--- src/rtl/alu_pkg.sv ---
// Shared definitions for the adder result stage.
//   op_t    : operation codes carried on in_op
//   flags_t : {overflow, negative, zero, cout} flag bundle
//   state_t : output register occupancy (EMPTY / FULL)
package alu_pkg;

  typedef enum logic [1:0] {
    OP_PASS         = 2'd0,
    OP_ACCUM        = 2'd1,
    OP_CLEAR        = 2'd2,
    OP_CLEAR_STICKY = 2'd3
  } op_t;

  typedef struct packed {
    logic overflow;
    logic negative;
    logic zero;
    logic cout;
  } flags_t;

  // Flags that describe a data value of zero.
  localparam flags_t FLAGS_ZERO = '{overflow: 1'b0, negative: 1'b0, zero: 1'b1, cout: 1'b0};

  typedef enum logic {
    ST_EMPTY = 1'b0,
    ST_FULL  = 1'b1
  } state_t;

endpackage

--- src/rtl/signed_adder.sv ---
// Two's-complement adder/subtractor with status flags.
// Ports:
//   a, b      : operands
//   add_sub   : 0 = a + b, 1 = a - b
//   s         : WIDTH-bit wrapped result
//   overflow  : signed overflow
//   negative  : s[MSB]
//   zero      : s == 0
//   cout      : carry out of the WIDTH-bit add (inverted-borrow when subtracting)
module signed_adder #(
  parameter int WIDTH = 8
) (
  input  logic [WIDTH-1:0] a,
  input  logic [WIDTH-1:0] b,
  input  logic             add_sub,
  output logic [WIDTH-1:0] s,
  output logic             overflow,
  output logic             negative,
  output logic             zero,
  output logic             cout
);

  logic [WIDTH-1:0] b_eff;
  logic [WIDTH:0]   full_sum;

  // Subtraction is a + ~b + 1, so the carry-in doubles as the add_sub bit.
  assign b_eff    = add_sub ? ~b : b;
  assign full_sum = {1'b0, a} + {1'b0, b_eff} + {{WIDTH{1'b0}}, add_sub};

  assign s        = full_sum[WIDTH-1:0];
  assign cout     = full_sum[WIDTH];
  assign overflow = (a[WIDTH-1] == b_eff[WIDTH-1]) & (s[WIDTH-1] != a[WIDTH-1]);
  assign negative = s[WIDTH-1];
  assign zero     = (s == '0);

endmodule

--- src/rtl/alu_accumulator.sv ---
// Registered result stage behind signed_adder.
// Captures an adder result under valid/ready, optionally folds it into a
// running accumulator, and keeps a sticky overflow bit and an op counter.
// Ports:
//   clk, rst                : clock, asynchronous active-high reset
//   in_valid / in_ready     : upstream handshake
//   in_op                   : 0 PASS, 1 ACCUM, 2 CLEAR, 3 CLEAR_STICKY
//   in_s, in_overflow, in_negative, in_zero, in_cout : adder result and flags
//   out_valid / out_ready   : downstream handshake
//   out_data, out_overflow, out_negative, out_zero, out_cout : registered result
//   acc                     : accumulator value
//   sticky_ovf              : any overflow since last CLEAR_STICKY
//   op_count                : accepted operations, wrapping
module alu_accumulator
  import alu_pkg::*;
#(
  parameter int WIDTH     = 8,
  parameter int CNT_WIDTH = 8
) (
  input  logic                 clk,
  input  logic                 rst,
  input  logic                 in_valid,
  output logic                 in_ready,
  input  logic [1:0]           in_op,
  input  logic [WIDTH-1:0]     in_s,
  input  logic                 in_overflow,
  input  logic                 in_negative,
  input  logic                 in_zero,
  input  logic                 in_cout,
  output logic                 out_valid,
  input  logic                 out_ready,
  output logic [WIDTH-1:0]     out_data,
  output logic                 out_overflow,
  output logic                 out_negative,
  output logic                 out_zero,
  output logic                 out_cout,
  output logic [WIDTH-1:0]     acc,
  output logic                 sticky_ovf,
  output logic [CNT_WIDTH-1:0] op_count
);

  state_t           state;
  op_t              op;
  logic             transfer;
  logic [WIDTH-1:0] acc_sum;
  flags_t           acc_flags;
  logic [WIDTH-1:0] data_next;
  flags_t           flags_next;
  logic [WIDTH-1:0] acc_next;
  logic             sticky_next;

  assign op        = op_t'(in_op);
  assign out_valid = (state == ST_FULL);
  // A full register can still accept when the consumer drains it this cycle.
  assign in_ready  = ~out_valid | out_ready;
  assign transfer  = in_valid & in_ready;

  signed_adder #(.WIDTH(WIDTH)) u_accum_adder (
    .a        (acc),
    .b        (in_s),
    .add_sub  (1'b0),
    .s        (acc_sum),
    .overflow (acc_flags.overflow),
    .negative (acc_flags.negative),
    .zero     (acc_flags.zero),
    .cout     (acc_flags.cout)
  );

  always_comb begin
    data_next   = in_s;
    flags_next  = '{overflow: in_overflow, negative: in_negative, zero: in_zero, cout: in_cout};
    acc_next    = acc;
    sticky_next = sticky_ovf | in_overflow;
    case (op)
      OP_ACCUM: begin
        data_next   = acc_sum;
        flags_next  = acc_flags;
        acc_next    = acc_sum;
        sticky_next = sticky_ovf | acc_flags.overflow;
      end
      OP_CLEAR: begin
        data_next   = '0;
        flags_next  = FLAGS_ZERO;
        acc_next    = '0;
        sticky_next = sticky_ovf;
      end
      // Result passes through, but the incoming overflow must not re-arm the
      // sticky bit being cleared.
      OP_CLEAR_STICKY: sticky_next = 1'b0;
      default: ;
    endcase
  end

  always_ff @(posedge clk or posedge rst) begin
    if (rst) begin
      state        <= ST_EMPTY;
      out_data     <= '0;
      out_overflow <= FLAGS_ZERO.overflow;
      out_negative <= FLAGS_ZERO.negative;
      out_zero     <= FLAGS_ZERO.zero;
      out_cout     <= FLAGS_ZERO.cout;
      acc          <= '0;
      sticky_ovf   <= 1'b0;
      op_count     <= '0;
    end else begin
      case (state)
        ST_EMPTY: if (transfer) state <= ST_FULL;
        ST_FULL:  if (!transfer && out_ready) state <= ST_EMPTY;
        default:  state <= ST_EMPTY;
      endcase

      if (transfer) begin
        out_data     <= data_next;
        out_overflow <= flags_next.overflow;
        out_negative <= flags_next.negative;
        out_zero     <= flags_next.zero;
        out_cout     <= flags_next.cout;
        acc          <= acc_next;
        sticky_ovf   <= sticky_next;
        op_count     <= op_count + CNT_WIDTH'(1);
      end
    end
  end

endmodule

--- config.mk ---
export PLATFORM = ihp-sg13g2
export DESIGN_NAME = alu_accumulator
export DESIGN_NICKNAME = d
export VERILOG_FILES = /design/src/rtl/alu_pkg.sv /design/src/rtl/signed_adder.sv /design/src/rtl/alu_accumulator.sv
export SDC_FILE = /design/constraint.sdc
export NUM_CORES = 1
export LEC_CHECK = 0
export BUFFER_PORTS_ARGS = -buffer_cell sg13g2_buf_2
export CAP_MARGIN = 25
export CORE_MARGIN = 17
export CORE_UTILIZATION = 57
export CTS_CLUSTER_DIAMETER = 30
export DETAILED_ROUTE_END_ITERATION = 16
export GPL_ROUTABILITY_DRIVEN = 1
export HOLD_SLACK_MARGIN = 0.03
export PLACE_DENSITY_LB_ADDON = 0.05
export SLEW_MARGIN = 10
export SYNTH_ARGS = -nofsm -noshare
export SYNTH_HDL_FRONTEND = slang
export SYNTH_HIERARCHICAL = 1
export SYNTH_SLANG_ARGS = --single-unit
--- constraint.sdc ---
create_clock -name clk -period 2.7 [get_ports clk]
set_input_delay 0.675 -clock clk [delete_from_list [all_inputs] [get_ports clk]]
set_output_delay 0.675 -clock clk [all_outputs]
set_load 0.01 [all_outputs]
== Word level (Yosys, flattened, before mapping) ==
Index checks and enable logic that the tools add are counted.

* Reductions and logical operators: 6
* Mux-type cells: 7
* Bitwise gates (word level): 7
* Add/subtract/negate cells: 2
* Equal/unequal tests: 5

{| class="wikitable"
|+ Operator list
! operator !! number
|-
| 8-bit one-hot mux with 2 select lines || 2
|-
| 8-bit by 8-bit adder with 9-bit output || 1
|-
| 8-bit by 1-bit adder with 8-bit output (second input constant) || 1
|-
| 8-bit zero test || 1
|-
| 4-bit one-hot mux with 2 select lines || 1
|-
| 2-bit == test (second input constant) || 2
|-
| 2-bit AND reduction || 2
|-
| 1-bit OR || 3
|-
| 1-bit one-hot mux with 3 select lines || 1
|-
| 1-bit bitwise AND || 2
|-
| 2-bit by 1-bit == test with 1-bit output (second input constant) || 1
|-
| 1-bit two-way mux || 2
|-
| 1-bit NOT || 2
|-
| 1-bit one-hot mux with 2 select lines || 1
|-
| 2-bit nonzero test || 1
|-
| 1-bit == test || 1
|-
| 1-bit logical AND || 1
|-
| 1-bit zero test || 1
|-
| 1-bit inequality test || 1
|}

* Flip-flop bits (word level): 30
* Output and inout port bits: 31
* Input bits: 18
* Word-level logic and storage cells: 36

== Depth between registers and ports, before layout ==
Gate-level depths: netlist of the first run.

* Word-level depth: 7
* Depth in mapped cells: 14
* Gate-level depth less buffers: 12

== Cells and area by module ==
The synthesis of the first run kept the hierarchy.

{| class="wikitable"
|+ By module, submodules not included
! module !! instances !! area an instance (um^2) !! sequential area each (um^2) !! cells an instance
|-
| alu_accumulator || 1 || 2,764.7 || 1,469.7 || 156
|-
| signed_adder || 1 || 1,605.6 || 0.0 || 140
|}

== Least setup slack after synthesis of the first run ==
Ideal clock, no wire load.

* Kind: input to register
* From: input in_s[0]
* To: register out_zero
* Buffers on the path: 2
* Required time: 2.582 ns
* Slack: 0.560 ns
* Cell stages on the path: 14
* Setup time: 0.118 ns
* Arrival: 2.021 ns
* Cells stage by stage: buf_4 -> a21o_1 -> a21oi_1 -> nor4_2 -> or2_2 -> a22oi_1 -> buf_4 -> mux2_1 -> a221oi_1 -> nor4_2 -> nand2b_1 -> nand3_1 -> o21ai_1 -> mux2_1

{| class="wikitable"
|+ RTL lines
! what !! line !! source
|-
| start, declared || alu_accumulator.sv:25 || <nowiki>input logic [WIDTH-1:0] in_s,</nowiki>
|-
| end signal, assigned || alu_accumulator.sv:100 || <nowiki>out_zero <= FLAGS_ZERO.zero;</nowiki>
|-
| end signal, assigned || alu_accumulator.sv:116 || <nowiki>out_zero <= flags_next.zero;</nowiki>
|-
| end, declared || alu_accumulator.sv:35 || <nowiki>output logic out_zero,</nowiki>
|}

==> metrics.md, run 1 <==
| Metric | Value |
|---|---|
| Outcome | finished clean |
| Insertion delay of the later-clocked pin in the worst-skew pair | ~0.22 ns |
| Synth unique cells | 37 |
| Half-perimeter wire length after placement | 6650 µm |
| Routed Wire Length | 8390 µm |
| Number of hold buffers added after CTS | 0 |
| Initial standard-cell utilization of the core | 60.5% |
| Post-placement worst setup slack | roughly 0.23 ns |
| Synth warnings | 4 |
| Skew final | between 0.003 and 0.004 ns |
| Fraction of final layout cells with drive strength greater than 1 | between 10% and 20% |
| Count of unresolved DRC violations after routing | 0 |
| TritonCTS clock tree | done |
| Peak supply drop | about 0.0043 V |
| Detailed-route wire length per cell | roughly 23 µm |
| Metal3 Routed Length | approximately 3800 µm |
| Slowest Stage Delay on Critical Path | around 0.34 ns |
| Number of vias per cell after detailed routing | 6.14 |
| Most common cell in the netlist | sg13g2_dfrbpq_1 |
| RSZ-0062 raised after global routing | no |
| Num ports | slightly below 50 |
| Finish-stage setup viols | 0 |
| Critical path class | in2reg |
| Fillcell total | around 400 |
| Routed Metal4 length | 258 µm |
| Post-route minimum period | roughly 2.3 ns |
| Full die area | around 15,000 µm² |
| Final hold violations | 0 |
| Metal2 WL | 4380 µm |
| Height of the chip | about 120 µm |
| Violation count after the first detailed-route iteration | between 150 and 200 |
| Hold_ws | approximately 0.29 ns |
| Rows | 22 |
| Total CTS buffers | 9 |
| Clock root buffer | sg13g2_buf_4 |
| Cell with the largest stage delay on the worst path | sg13g2_a22oi_1 |
| Post-synthesis cell area | between 4000 and 5000 µm² |
| Clock Pin Slew Worst Setup and Hold Paths | ~0.040 ns |
| CP endpoint kind | flip-flop |
| Width of the die | ~120 µm |
| Signal arrival time at the worst endpoint | 2.37 ns |
| Number of antenna violations at the first check in global routing | 0 |
| Count of input and output buffers | 48 |
| Share of synthesized area occupied by flip-flops and latches | 33.6% |
| Top-area cell type share of the netlist area | around a third |
| Cell Count Post-Placement | about 350 |
| Pins over their fanout limit | 0 |
| GPL Wtd Cong | between 0.4 and 0.5 |
| Number of global-route vias before repair | around 2,300 |
| Non-filler instance count after layout | about 370 |
| Final period util | 83.8% |
| Hold crit path type | reg2reg |
| Well-tap cell count | 0 |
| Clock sink total | 30 |
| Biggest area contributors in the synthesized netlist | sg13g2_dfrbpq_1 (34%), sg13g2_mux2_1 (8.3%), sg13g2_xnor2_1 (5.6%) |
| Syn avg cell area | between 10 and 15 µm² |
| Fin worst setup slack | between 0.4 and 0.5 ns |
| Synth Instances | slightly below 300 |
| First-pass GRT wire length | 13,500 µm |
| Routed via count | between 2,000 and 2,500 |
| Kind of start point of the critical path | input pin |
| H-tree Lvls | 3 |
| Post-CTS setup buffer count | 0 |
| Nets | 383 |
| Area growth from synthesis to layout | 11.8% |
| Overflow left after global routing | 0 |
| Required time at the endpoint of the critical path | between 2 and 3 ns |
| PostCTS Resize Cnt | 0 |
| Core box area | between 7000 and 8000 µm² |
| CTS max path bufs | 2 |
| Transition time at the pin with the least slew margin | around 0.42 ns |
| Worst-path cell chain | buf_2 > or2_1 > a21oi_1 > nor4_2 > or2_2 > a22oi_1 > mux2_1 > a221oi_1 > nor4_2 > nand2b_1 > nand3_1 > o21ai_1 > mux2_1 |
| Leak Pwr | roughly 0.17 µW |
| Maximum achievable frequency | 442 MHz |
| Power per standard cell area | 402 nW/µm² |
| Synth Register Bits | 30 |
| Count of inserted antenna diode cells | 0 |
| Pins over their slew limit | 0 |
| Most frequently used flop master after synthesis | sg13g2_dfrbpq_1 |
| Highest routed layer | Metal4 |
| Final antenna-violating net count | 0 |
| DR pass1 iterations | 4 |
| Gr usage total | 8.14% |
| Final-layout setup total negative slack | 0 ns |
| Count of max-cap constraint violations | 0 |
| Biggest area consumer among synthesized cells | sg13g2_dfrbpq_1 |
| Worst slew margin relative to its limit | 83.2% |
| Worst-path maximum fanout | 8 |
| Synth top cells by count | sg13g2_dfrbpq_1 (30), sg13g2_nand2_1 (29), sg13g2_nand3_1 (26), sg13g2_a21oi_1 (21), sg13g2_nor2_1 (21) |
| Largest net degree at the start of global routing | 20 |
[cell families (layout without fill, tap and decap cells)]
family                 after synthesis  in the layout  synth area share [%]
AO/OA/AOI/OAI                       52             52                  12.3
XOR/XNOR                            28             28                  9.30
buffers and inverters               28             95                  7.39
flip-flops                          30             30                  33.6
multiplexers                        21             21                  8.76
other                                1              3                 0.166
AND/OR/NAND/NOR                    136            136                  28.5
[worst paths after layout]
| kind | start | to | slack [ns] | cells past startpoint |
|---|---|---|---|---|
| worst min register to register | op_count[7] | op_count[7] | 0.29 | 1 |
| worst min-delay path | op_count[7] | op_count[7] | 0.29 | 1 |
| min in group asynchronous | rst | sticky_ovf | 0.78 | 2 |
| max in group asynchronous | rst | op_count[5] | 1.47 | 4 |
| worst max-delay path | in_s[1] | out_zero | 0.44 | 13 |
| worst max register to register | acc[2] | out_zero | 0.64 | 13 |
[per-layer routing]
| metal | GRT usage (%) | vias up |
|---|---|---|
| Metal1 | - | 1191 |
| Metal2 | 20.1 | 1004 |
| Metal3 | 13.2 | 46 |
| Metal4 | 0 | 0 |
| Metal5 | 0 | - |
[state kept, by name, summed over array words and instances, names as in the netlist]
signal,flops
out_zero,1
sticky_ovf,1
out_negative,1
op_count,8
out_data,8
out_valid,1
out_cout,1
acc,8
out_overflow,1
[metrics by stage]
stage / power, µW / utilization [%] / cell area (µm²)
final: 1970 / 67.6 / 4890
after floorplan: 1520 / - / 4390
after global placement: 1720 / 65.7 / 4740
after detailed placement: 1730 / 65.7 / 4740
after global routing: 2100 / 67.6 / 4890
after CTS: 1970 / 67.6 / 4890
[worst max-delay path: cells and delay by family]
kind	cells	cell delay [ns]
AOI/OAI and AO/OA	4	0.68
buffers and inverters	1	0.07
muxes	2	0.35
and+or+nand+nor	6	0.58
[placed cells by master, fill, tap and decap left out, drive strengths merged, types with 2 or more instances in the layout]
master and count:
a21o 5, a21oi 23, a221oi 2, a22oi 14
and2 10, and3 3, buf 85, dfrbpq 30
inv 10, mux2 21, nand2 29, nand2b 7
nand3 26, nand3b 3, nor2 21, nor2b 8
nor3 11, nor4 4, o21ai 8, or2 9
or4 2, tielo 3, xnor2 17, xor2 11
[where the power goes]
part           internal [µW]  switching, µW  total [µW]
clock                    124            107         231
combinational            404            451         855
sequential               790           89.8         880
[final cells by class]
| cell class | count | area, µm² | share of cell area, % |
|---|---|---|---|
| multi-input combinational | 237 | 2570 | 52.6 |
| tie | 3 | 21.8 | 0.446 |
| sequential | 30 | 1470 | 30.1 |
| clock buffer | 9 | 131 | 2.67 |
| clock inverter | 2 | 10.9 | 0.223 |
| timing repair buffer | 76 | 639 | 13.1 |
| inverter | 8 | 43.5 | 0.891 |
(Power assumes the default switching activity.)
==> run 2, diff against run 1 <==
--- a/config.mk
+++ b/config.mk
@@ -5,10 +5,11 @@
 export SDC_FILE = /design/constraint.sdc
 export NUM_CORES = 1
 export LEC_CHECK = 0
+export ABC_AREA = 1
 export BUFFER_PORTS_ARGS = -buffer_cell sg13g2_buf_2
 export CAP_MARGIN = 25
 export CORE_MARGIN = 17
-export CORE_UTILIZATION = 57
+export CORE_UTILIZATION = 54
 export CTS_CLUSTER_DIAMETER = 30
 export DETAILED_ROUTE_END_ITERATION = 16
 export GPL_ROUTABILITY_DRIVEN = 1
==> constraint.sdc (replaced) <==
create_clock -name clk -period 2.35 [get_ports clk]
set_input_delay 0.5875 -clock clk [delete_from_list [all_inputs] [get_ports clk]]
set_output_delay 0.5875 -clock clk [all_outputs]
set_load 0.01 [all_outputs]
==> run 2 against run 1 <==
Against the previous run: worst hold slack lost 0.0016 ns; global-route usage down 1.2 points; combinational power decreased by 37%; non-clock buffer count down 17; register-to-register slack improved by 0.19 ns; total power is 9.6% lower; final area shrank 24%; largest cell class is now flip-flops and latches; largest power group unchanged.
==> metrics.md, run 2 <==
| Metric | Value |
|---|---|
| GPL Wtd Cong | a little over 0.5 |
| Post-Syn Nets | approximately 230 |
| Count of inserted antenna diode cells | 0 |
| Peak supply drop | roughly 0.0038 V |
| Pins over their fanout limit | 0 |
| Most frequently used flop master after synthesis | sg13g2_dfrbpq_1 |
| Half-perimeter wire length after placement | 4500 µm |
| Flip-flop and latch area | between 1000 and 1500 µm² |
| Syn avg cell area | 15.3 µm² |
| Non-filler instance count after layout | ~270 |
| Metal3 Routed Length | 2520 µm |
| Fraction of final layout cells with drive strength greater than 1 | a little under 30% |
| Gr usage total | under 10% |
| Nets | 290 |
| Depth of the worst hold-timing path | 2 |
| Well-tap cell count | 0 |
| CP endpoint kind | flip-flop |
| Worst slew margin relative to its limit | 87.6% |
| Kind of start point of the critical path | input pin |
| CP most frequent cell | sg13g2_nand2_2 |
| Hold crit path type | reg2reg |
| Final-layout setup total negative slack | 0 ns |
| DR pass1 iterations | 4 |
| Reg-to-reg critical path startpoint | acc[0] |
| Width of the die | about 110 µm |
| Required time at the endpoint of the critical path | about 2.5 ns |
| H-tree Lvls | 3 |
| Worst hold path endpoint | out_cout |
| Synth Register Bits | 30 |
| Share of synthesized area occupied by flip-flops and latches | between 40% and 50% |
| Final antenna-violating net count | 0 |
| Count of max-cap constraint violations | 0 |
| Worst reg2reg endpoint | sticky_ovf |
| Cell Count Post-Placement | between 200 and 300 |
| CTS max path bufs | 2 |
| Worst-path maximum fanout | 4 |
| Count of input and output buffers | 48 |
| Post-route minimum period | 1.74 ns |
| Pins over their slew limit | 0 |
| Hold_ws | roughly 0.29 ns |
| Area of all placed cells without fillers | ~3700 µm² |
| Post-CTS setup buffer count | 0 |
| Number of antenna violations at the first check in global routing | 0 |
| PostCTS Resize Cnt | 0 |
| Total CTS buffers | 9 |
| Slowest Stage Delay on Critical Path | ~0.14 ns |
| Top-area cell type share of the netlist area | between 40% and 50% |
| Skew final | roughly 0.0044 ns |
| Height of the chip | between 100 and 150 µm |
| Most common cell in the netlist | sg13g2_nand2_1 |
| Overflow left after global routing | 0 |
| Transition time at the pin with the least slew margin | 0.311 ns |
| Most common cell after layout, fill and taps aside | sg13g2_buf_2 |
| Insertion delay of the later-clocked pin in the worst-skew pair | between 0.2 and 0.25 ns |
| Detailed-route wire length per cell | approximately 21 µm |
| Clock sink total | 30 |
| Power after layout | about 1800 µW |
| Number of global-route vias before repair | between 1,500 and 2,000 |
| Worst-path cell chain | buf_2 > nand2_1 > o21ai_1 > a21oi_2 > o21ai_1 > nand2_1 > nand2_2 > nand2_2 > nand2_2 > nand2_2 > nand2_2 > nand2_2 > nand2_2 > nand2_1 > o21ai_1 > nand2_1 > nand2_1 > nand2_1 > a21oi_1 |
| Count of unresolved DRC violations after routing | 0 |
| Largest net degree at the start of global routing | 9 |
| Initial standard-cell utilization of the core | between 50% and 60% |
| Num ports | between 40 and 50 |
| Biggest area contributors in the synthesized netlist | sg13g2_dfrbpq_1 (46%), sg13g2_nand3_1 (8.2%), sg13g2_xor2_1 (7.7%) |
| Synth Instances | approximately 210 |
| Rows | 19 |
| Area growth from synthesis to layout | 16.2% |
| Most frequent cells in the layout | sg13g2_buf_2 (48), sg13g2_nand2_1 (33), sg13g2_dfrbpq_1 (30), sg13g2_nand3_1 (29), sg13g2_inv_1 (27) |
| Violation count after the first detailed-route iteration | just under 60 |
| Routed Metal4 length | approximately 63 µm |
| Reg2reg setup slack | approximately 0.83 ns |
| Signal arrival time at the worst endpoint | roughly 1.8 ns |
| Finish-stage setup viols | 0 |
| Fillcell total | around 280 |
| Largest regs | acc: 8 flops, op_count: 8 flops, out_data: 8 flops |
| Synth unique cells | 26 |
| RSZ-0062 raised after global routing | no |
| TritonCTS clock tree | done |
| Full die area | around 12,000 µm² |
| Final period util | 74.1% |
| Core box area | roughly 5500 µm² |
| Clock root buffer | sg13g2_buf_4 |
| Routed Wire Length | 5640 µm |
| Biggest area consumer among synthesized cells | sg13g2_dfrbpq_1 |
| Number of hold buffers added after CTS | 0 |
| Worst hold path startpoint | out_cout |
| Outcome | finished clean |
| Routed via count | between 1,000 and 1,500 |
| Post-synthesis cell area | 3210 µm² |
| Leak Pwr | between 0.1 and 0.15 µW |
| Multi-input gate area | about 1400 µm² |
| Power per standard cell area | ~480 nW/µm² |
| Critical path class | in2reg |
| Metal2 WL | between 3000 and 4000 µm |
| Number of vias per cell after detailed routing | 5.33 |
| Clock Pin Slew Worst Setup and Hold Paths | 0.04 ns |
| Total cell area at the placement stage | 3580 µm² |
| Final hold violations | 0 |
| Maximum achievable frequency | approximately 570 MHz |
| Worst Reg-to-Reg Cells | 18 |
| First-pass GRT wire length | 9470 µm |
| Synth top cells by count | sg13g2_nand2_1 (33), sg13g2_dfrbpq_1 (30), sg13g2_nand3_1 (29), sg13g2_inv_1 (25), sg13g2_xor2_1 (17) |
| Synth warnings | 4 |
| Cell with the largest stage delay on the worst path | sg13g2_o21ai_1 |
[run 2: cell types whose count changed after synthesis, sizes merged, moves of 6 or more]
cell   change
nor2      -12
buf       -13
o21ai      +7
a21oi     -19
mux2      -21
xnor2      -9
nor3      -10
inv       +19
and2      -10
a22oi     -11
xor2       +6
or2        -9
nand2     +16
[run 2: cells by family (layout without fill, tap and decap cells)]
family / count (synthesis) / count (layout) / synth area share (%)
and+or+nand+nor: 96 / 96 / 26.5
buffers and inverters: 34 / 97 / 9.00
DFF: 30 / 30 / 45.8
xor gates and xnor gates: 25 / 25 / 11.3
AOI/OAI and AO/OA: 23 / 23 / 7.13
other: 1 / 1 / 0.226
[run 2: where the power goes]
part / switching [µW] / total [µW] / internal, µW
Clock: 120 / 263 / 142
Combinational: 279 / 535 / 256
Sequential: 83.5 / 979 / 896
Total: 483 / 1780 / 1290
[run 2: cell type report]
class	instances	area share, %
timing repair buffer	59	13.8
inverter	27	4.04
multi-input combinational	144	38.7
clock buffer	9	3.51
tie	1	0.195
clock inverter	2	0.292
sequential	30	39.5
[run 2: worst max path at each step]
stage                     startpoint         end  slack, ns  depth (start not counted)
after floorplan              in_s[0]      acc[7]       0.59                         17
after CTS                    in_s[0]  sticky_ovf       0.63                         19
final                        in_s[0]  sticky_ovf       0.61                         19
after detailed placement     in_s[0]  sticky_ovf       0.40                         19
after global placement       in_s[0]  sticky_ovf       0.44                         19
after global routing         in_s[0]  sticky_ovf       0.47                         19
[run 2: through the flow]
step | utilization (%) | setup WS [ns]
finish | 68.0 | 0.608
global route | 68.0 | 0.471
CTS | 68.0 | 0.632
detailed placement | 65.4 | 0.405
global placement | 65.4 | 0.437
floorplan | - | 0.592
[run 2: worst max-delay path: cells and delay by family]
family,cells,cell delay (ns)
AOI/OAI and AO/OA,5,0.44
buffers and inverters,1,0.07
and+or+nand+nor,13,0.75
[run 2: routing by layer]
layer / global-route usage [%] / share of wire, %
Metal5: 0 / 0
Metal4: 0.583 / 1.1
Metal3: 10.8 / 45
Metal2: 17.1 / 54
==> run 3, diff against run 2 <==
--- a/config.mk
+++ b/config.mk
@@ -9,7 +9,7 @@
 export BUFFER_PORTS_ARGS = -buffer_cell sg13g2_buf_2
 export CAP_MARGIN = 25
 export CORE_MARGIN = 17
-export CORE_UTILIZATION = 54
+export CORE_UTILIZATION = 49
 export CTS_CLUSTER_DIAMETER = 30
 export DETAILED_ROUTE_END_ITERATION = 16
 export GPL_ROUTABILITY_DRIVEN = 1
==> constraint.sdc (replaced) <==
create_clock -name clk -period 1.57 [get_ports clk]
set_input_delay 0.3925 -clock clk [delete_from_list [all_inputs] [get_ports clk]]
set_output_delay 0.3925 -clock clk [all_outputs]
set_load 0.01 [all_outputs]
==> run 3 against run 2 <==
Against the previous run: final cell count up 8.8%; worst setup slack worse by 0.59 ns; clock power up 50%; count of clock-buffer cells in the layout unchanged; critical endpoint is now out_zero; critical path type unchanged; utilization down 2.6 points; non-clock buffer count up 24; sequential power up 50%; first-iteration DRC count down 8.5%; sequential share of layout area down 2.3 points; die area up 7.0%; critical path depth unchanged; final area up 6.3%.
==> metrics.md, run 3 (same netlist as run 2, synthesis figures left out) <==
| Metric | Value |
|---|---|
| Number of vias per cell after detailed routing | between 5 and 6 |
| Count of input and output buffers | 48 |
| Multi-input gate area | approximately 1500 µm² |
| Largest regs | acc: 8 flops, op_count: 8 flops, out_data: 8 flops |
| CP endpoint kind | flip-flop |
| Flip-flop and latch area | ~1500 µm² |
| Num ports | 49 |
| Nets | about 310 |
| First-pass GRT wire length | between 9000 and 10,000 µm |
| Final antenna-violating net count | 0 |
| Core box area | 6060 µm² |
| Depth of the worst hold-timing path | 2 |
| H-tree Lvls | 3 |
| Full die area | 13,200 µm² |
| Hold_ws | about 0.29 ns |
| Count of max-cap constraint violations | 0 |
| Fillcell total | 337 |
| Peak supply drop | approximately 0.0077 V |
| Finish-stage setup viols | 0 |
| Skew final | ~0.0063 ns |
| Pins over their slew limit | 0 |
| Pins over their fanout limit | 0 |
| Height of the chip | around 110 µm |
| Outcome | finished clean |
| Insertion delay of the later-clocked pin in the worst-skew pair | about 0.22 ns |
| Largest net degree at the start of global routing | 9 |
| Total CTS buffers | 9 |
| TritonCTS clock tree | done |
| Most frequent cells in the layout | sg13g2_buf_2 (48), sg13g2_buf_1 (34), sg13g2_nand2_1 (31), sg13g2_dfrbpq_1 (30), sg13g2_nand3_1 (29) |
| Count of inserted antenna diode cells | 0 |
| RSZ-0062 raised after global routing | yes |
| Signal arrival time at the worst endpoint | 1.64 ns |
| Metal3 Routed Length | 2650 µm |
| Critical path class | in2reg |
| Final hold violations | 0 |
| Well-tap cell count | 0 |
| Gr usage total | under 10% |
| Clock Pin Slew Worst Setup and Hold Paths | ~0.040 ns |
| Transition time at the pin with the least slew margin | about 0.24 ns |
| Number of antenna violations at the first check in global routing | 0 |
| Non-filler instance count after layout | between 200 and 300 |
| Area growth from synthesis to layout | 23.5% |
| Routed via count | between 1,500 and 2,000 |
| Worst slew margin relative to its limit | approximately nine tenths |
| GPL Wtd Cong | ~0.51 |
| Fraction of final layout cells with drive strength greater than 1 | between 20% and 30% |
| Clock root buffer | sg13g2_buf_4 |
| Number of hold buffers added after CTS | 0 |
| Width of the die | 115 µm |
| Post-route minimum period | roughly 1.5 ns |
| Violation count after the first detailed-route iteration | 54 |
| Hold crit path type | reg2reg |
| Highest routed layer | Metal4 |
| Metal2 WL | ~3200 µm |
| Overflow left after global routing | 0 |
| DR pass1 iterations | 4 |
| Maximum achievable frequency | around 650 MHz |
| Power per standard cell area | 700 nW/µm² |
| Most common cell after layout, fill and taps aside | sg13g2_buf_2 |
| Clock sink total | 30 |
| Routed Metal4 length | about 170 µm |
| Detailed-route wire length per cell | about 20 µm |
| Initial standard-cell utilization of the core | between 50% and 60% |
| Leak Pwr | 0.151 µW |
| Count of unresolved DRC violations after routing | 0 |
| Worst Reg-to-Reg Cells | 18 |
| CTS max path bufs | 2 |
| Kind of start point of the critical path | input pin |
| Final period util | about 99% |
| Rows | 20 |
| Number of global-route vias before repair | 1,518 |
| Worst-path maximum fanout | 2 |
| Routed Wire Length | 6020 µm |
| Cell Count Post-Placement | roughly 280 |
| Half-perimeter wire length after placement | approximately 4600 µm |
| Required time at the endpoint of the critical path | between 1.5 and 2 ns |
## run 3: changes by cell type in the layout (fill, tap and decap cells not counted), sizes merged
cell / before / now
buf: 68 / 92
## run 3: metrics by stage
step	total power (µW)	cell area (µm²)	TNS [ns]	setup WS, ns	util [%]
after floorplan	2020	3210	0	0.00672	-
after global placement	2350	3730	-0.664	-0.117	61.6
after detailed placement	2360	3730	-1.05	-0.165	61.6
after CTS	2770	3870	0	0.0642	63.9
after global routing	2940	3960	-0.321	-0.0964	65.4
final	2770	3960	0	0.0227	65.4
## run 3: timing repair
item,CTS,global route
gates resized for setup,0,8
hold endpoints to repair,0,0
setup buffers,0,5
setup endpoints to repair,0,7
## run 3: path summary, 6_finish.rpt
kind / from / endpoint / slack, ns
worst max-delay path: in_s[1] / out_zero / 0.02
worst min-delay path: out_negative / out_negative / 0.29
worst max register to register: acc[0] / sticky_ovf / 0.10
worst min register to register: out_negative / out_negative / 0.29
max in group asynchronous: rst / out_data[2] / 0.75
min in group asynchronous: rst / acc[0] / 0.53
## run 3: final cells by class
cell class                 instances  share of cell area (%)
tie                                1                   0.183
inverter                          27                    3.85
timing repair buffer              83                    18.4
clock buffer                       9                    3.30
clock inverter                     2                   0.275
multi-input combinational        144                    36.9
sequential                        30                    37.1
## run 3: critical path, stage by stage
cell and delay, ns:
sg13g2_buf_16 0.06, sg13g2_xnor2_1 0.11, sg13g2_nand2_1 0.10, sg13g2_a21oi_2 0.08, sg13g2_o21ai_1 0.10, sg13g2_nand2_1 0.06, sg13g2_nand2_2 0.06, sg13g2_nand2_2 0.04
sg13g2_nand2_2 0.06, sg13g2_nand2_2 0.04, sg13g2_nand2_2 0.06, sg13g2_buf_1 0.08, sg13g2_nand2b_1 0.05, sg13g2_nand2_2 0.06, sg13g2_nor2b_2 0.05, sg13g2_nor2b_2 0.10
sg13g2_inv_2 0.03, sg13g2_a21oi_2 0.06, sg13g2_a22oi_1 0.06
## run 3: routing by layer
layer	track usage (%)	vias to the layer above
Metal1	-	863
Metal2	16.0	649
Metal3	11.1	22
Metal4	0	0
Metal5	0	-
## run 3: power by group
group	total, µW	internal, µW	switching [µW]
logic	909	457	452
registers	1470	1340	128
clock network	394	213	181
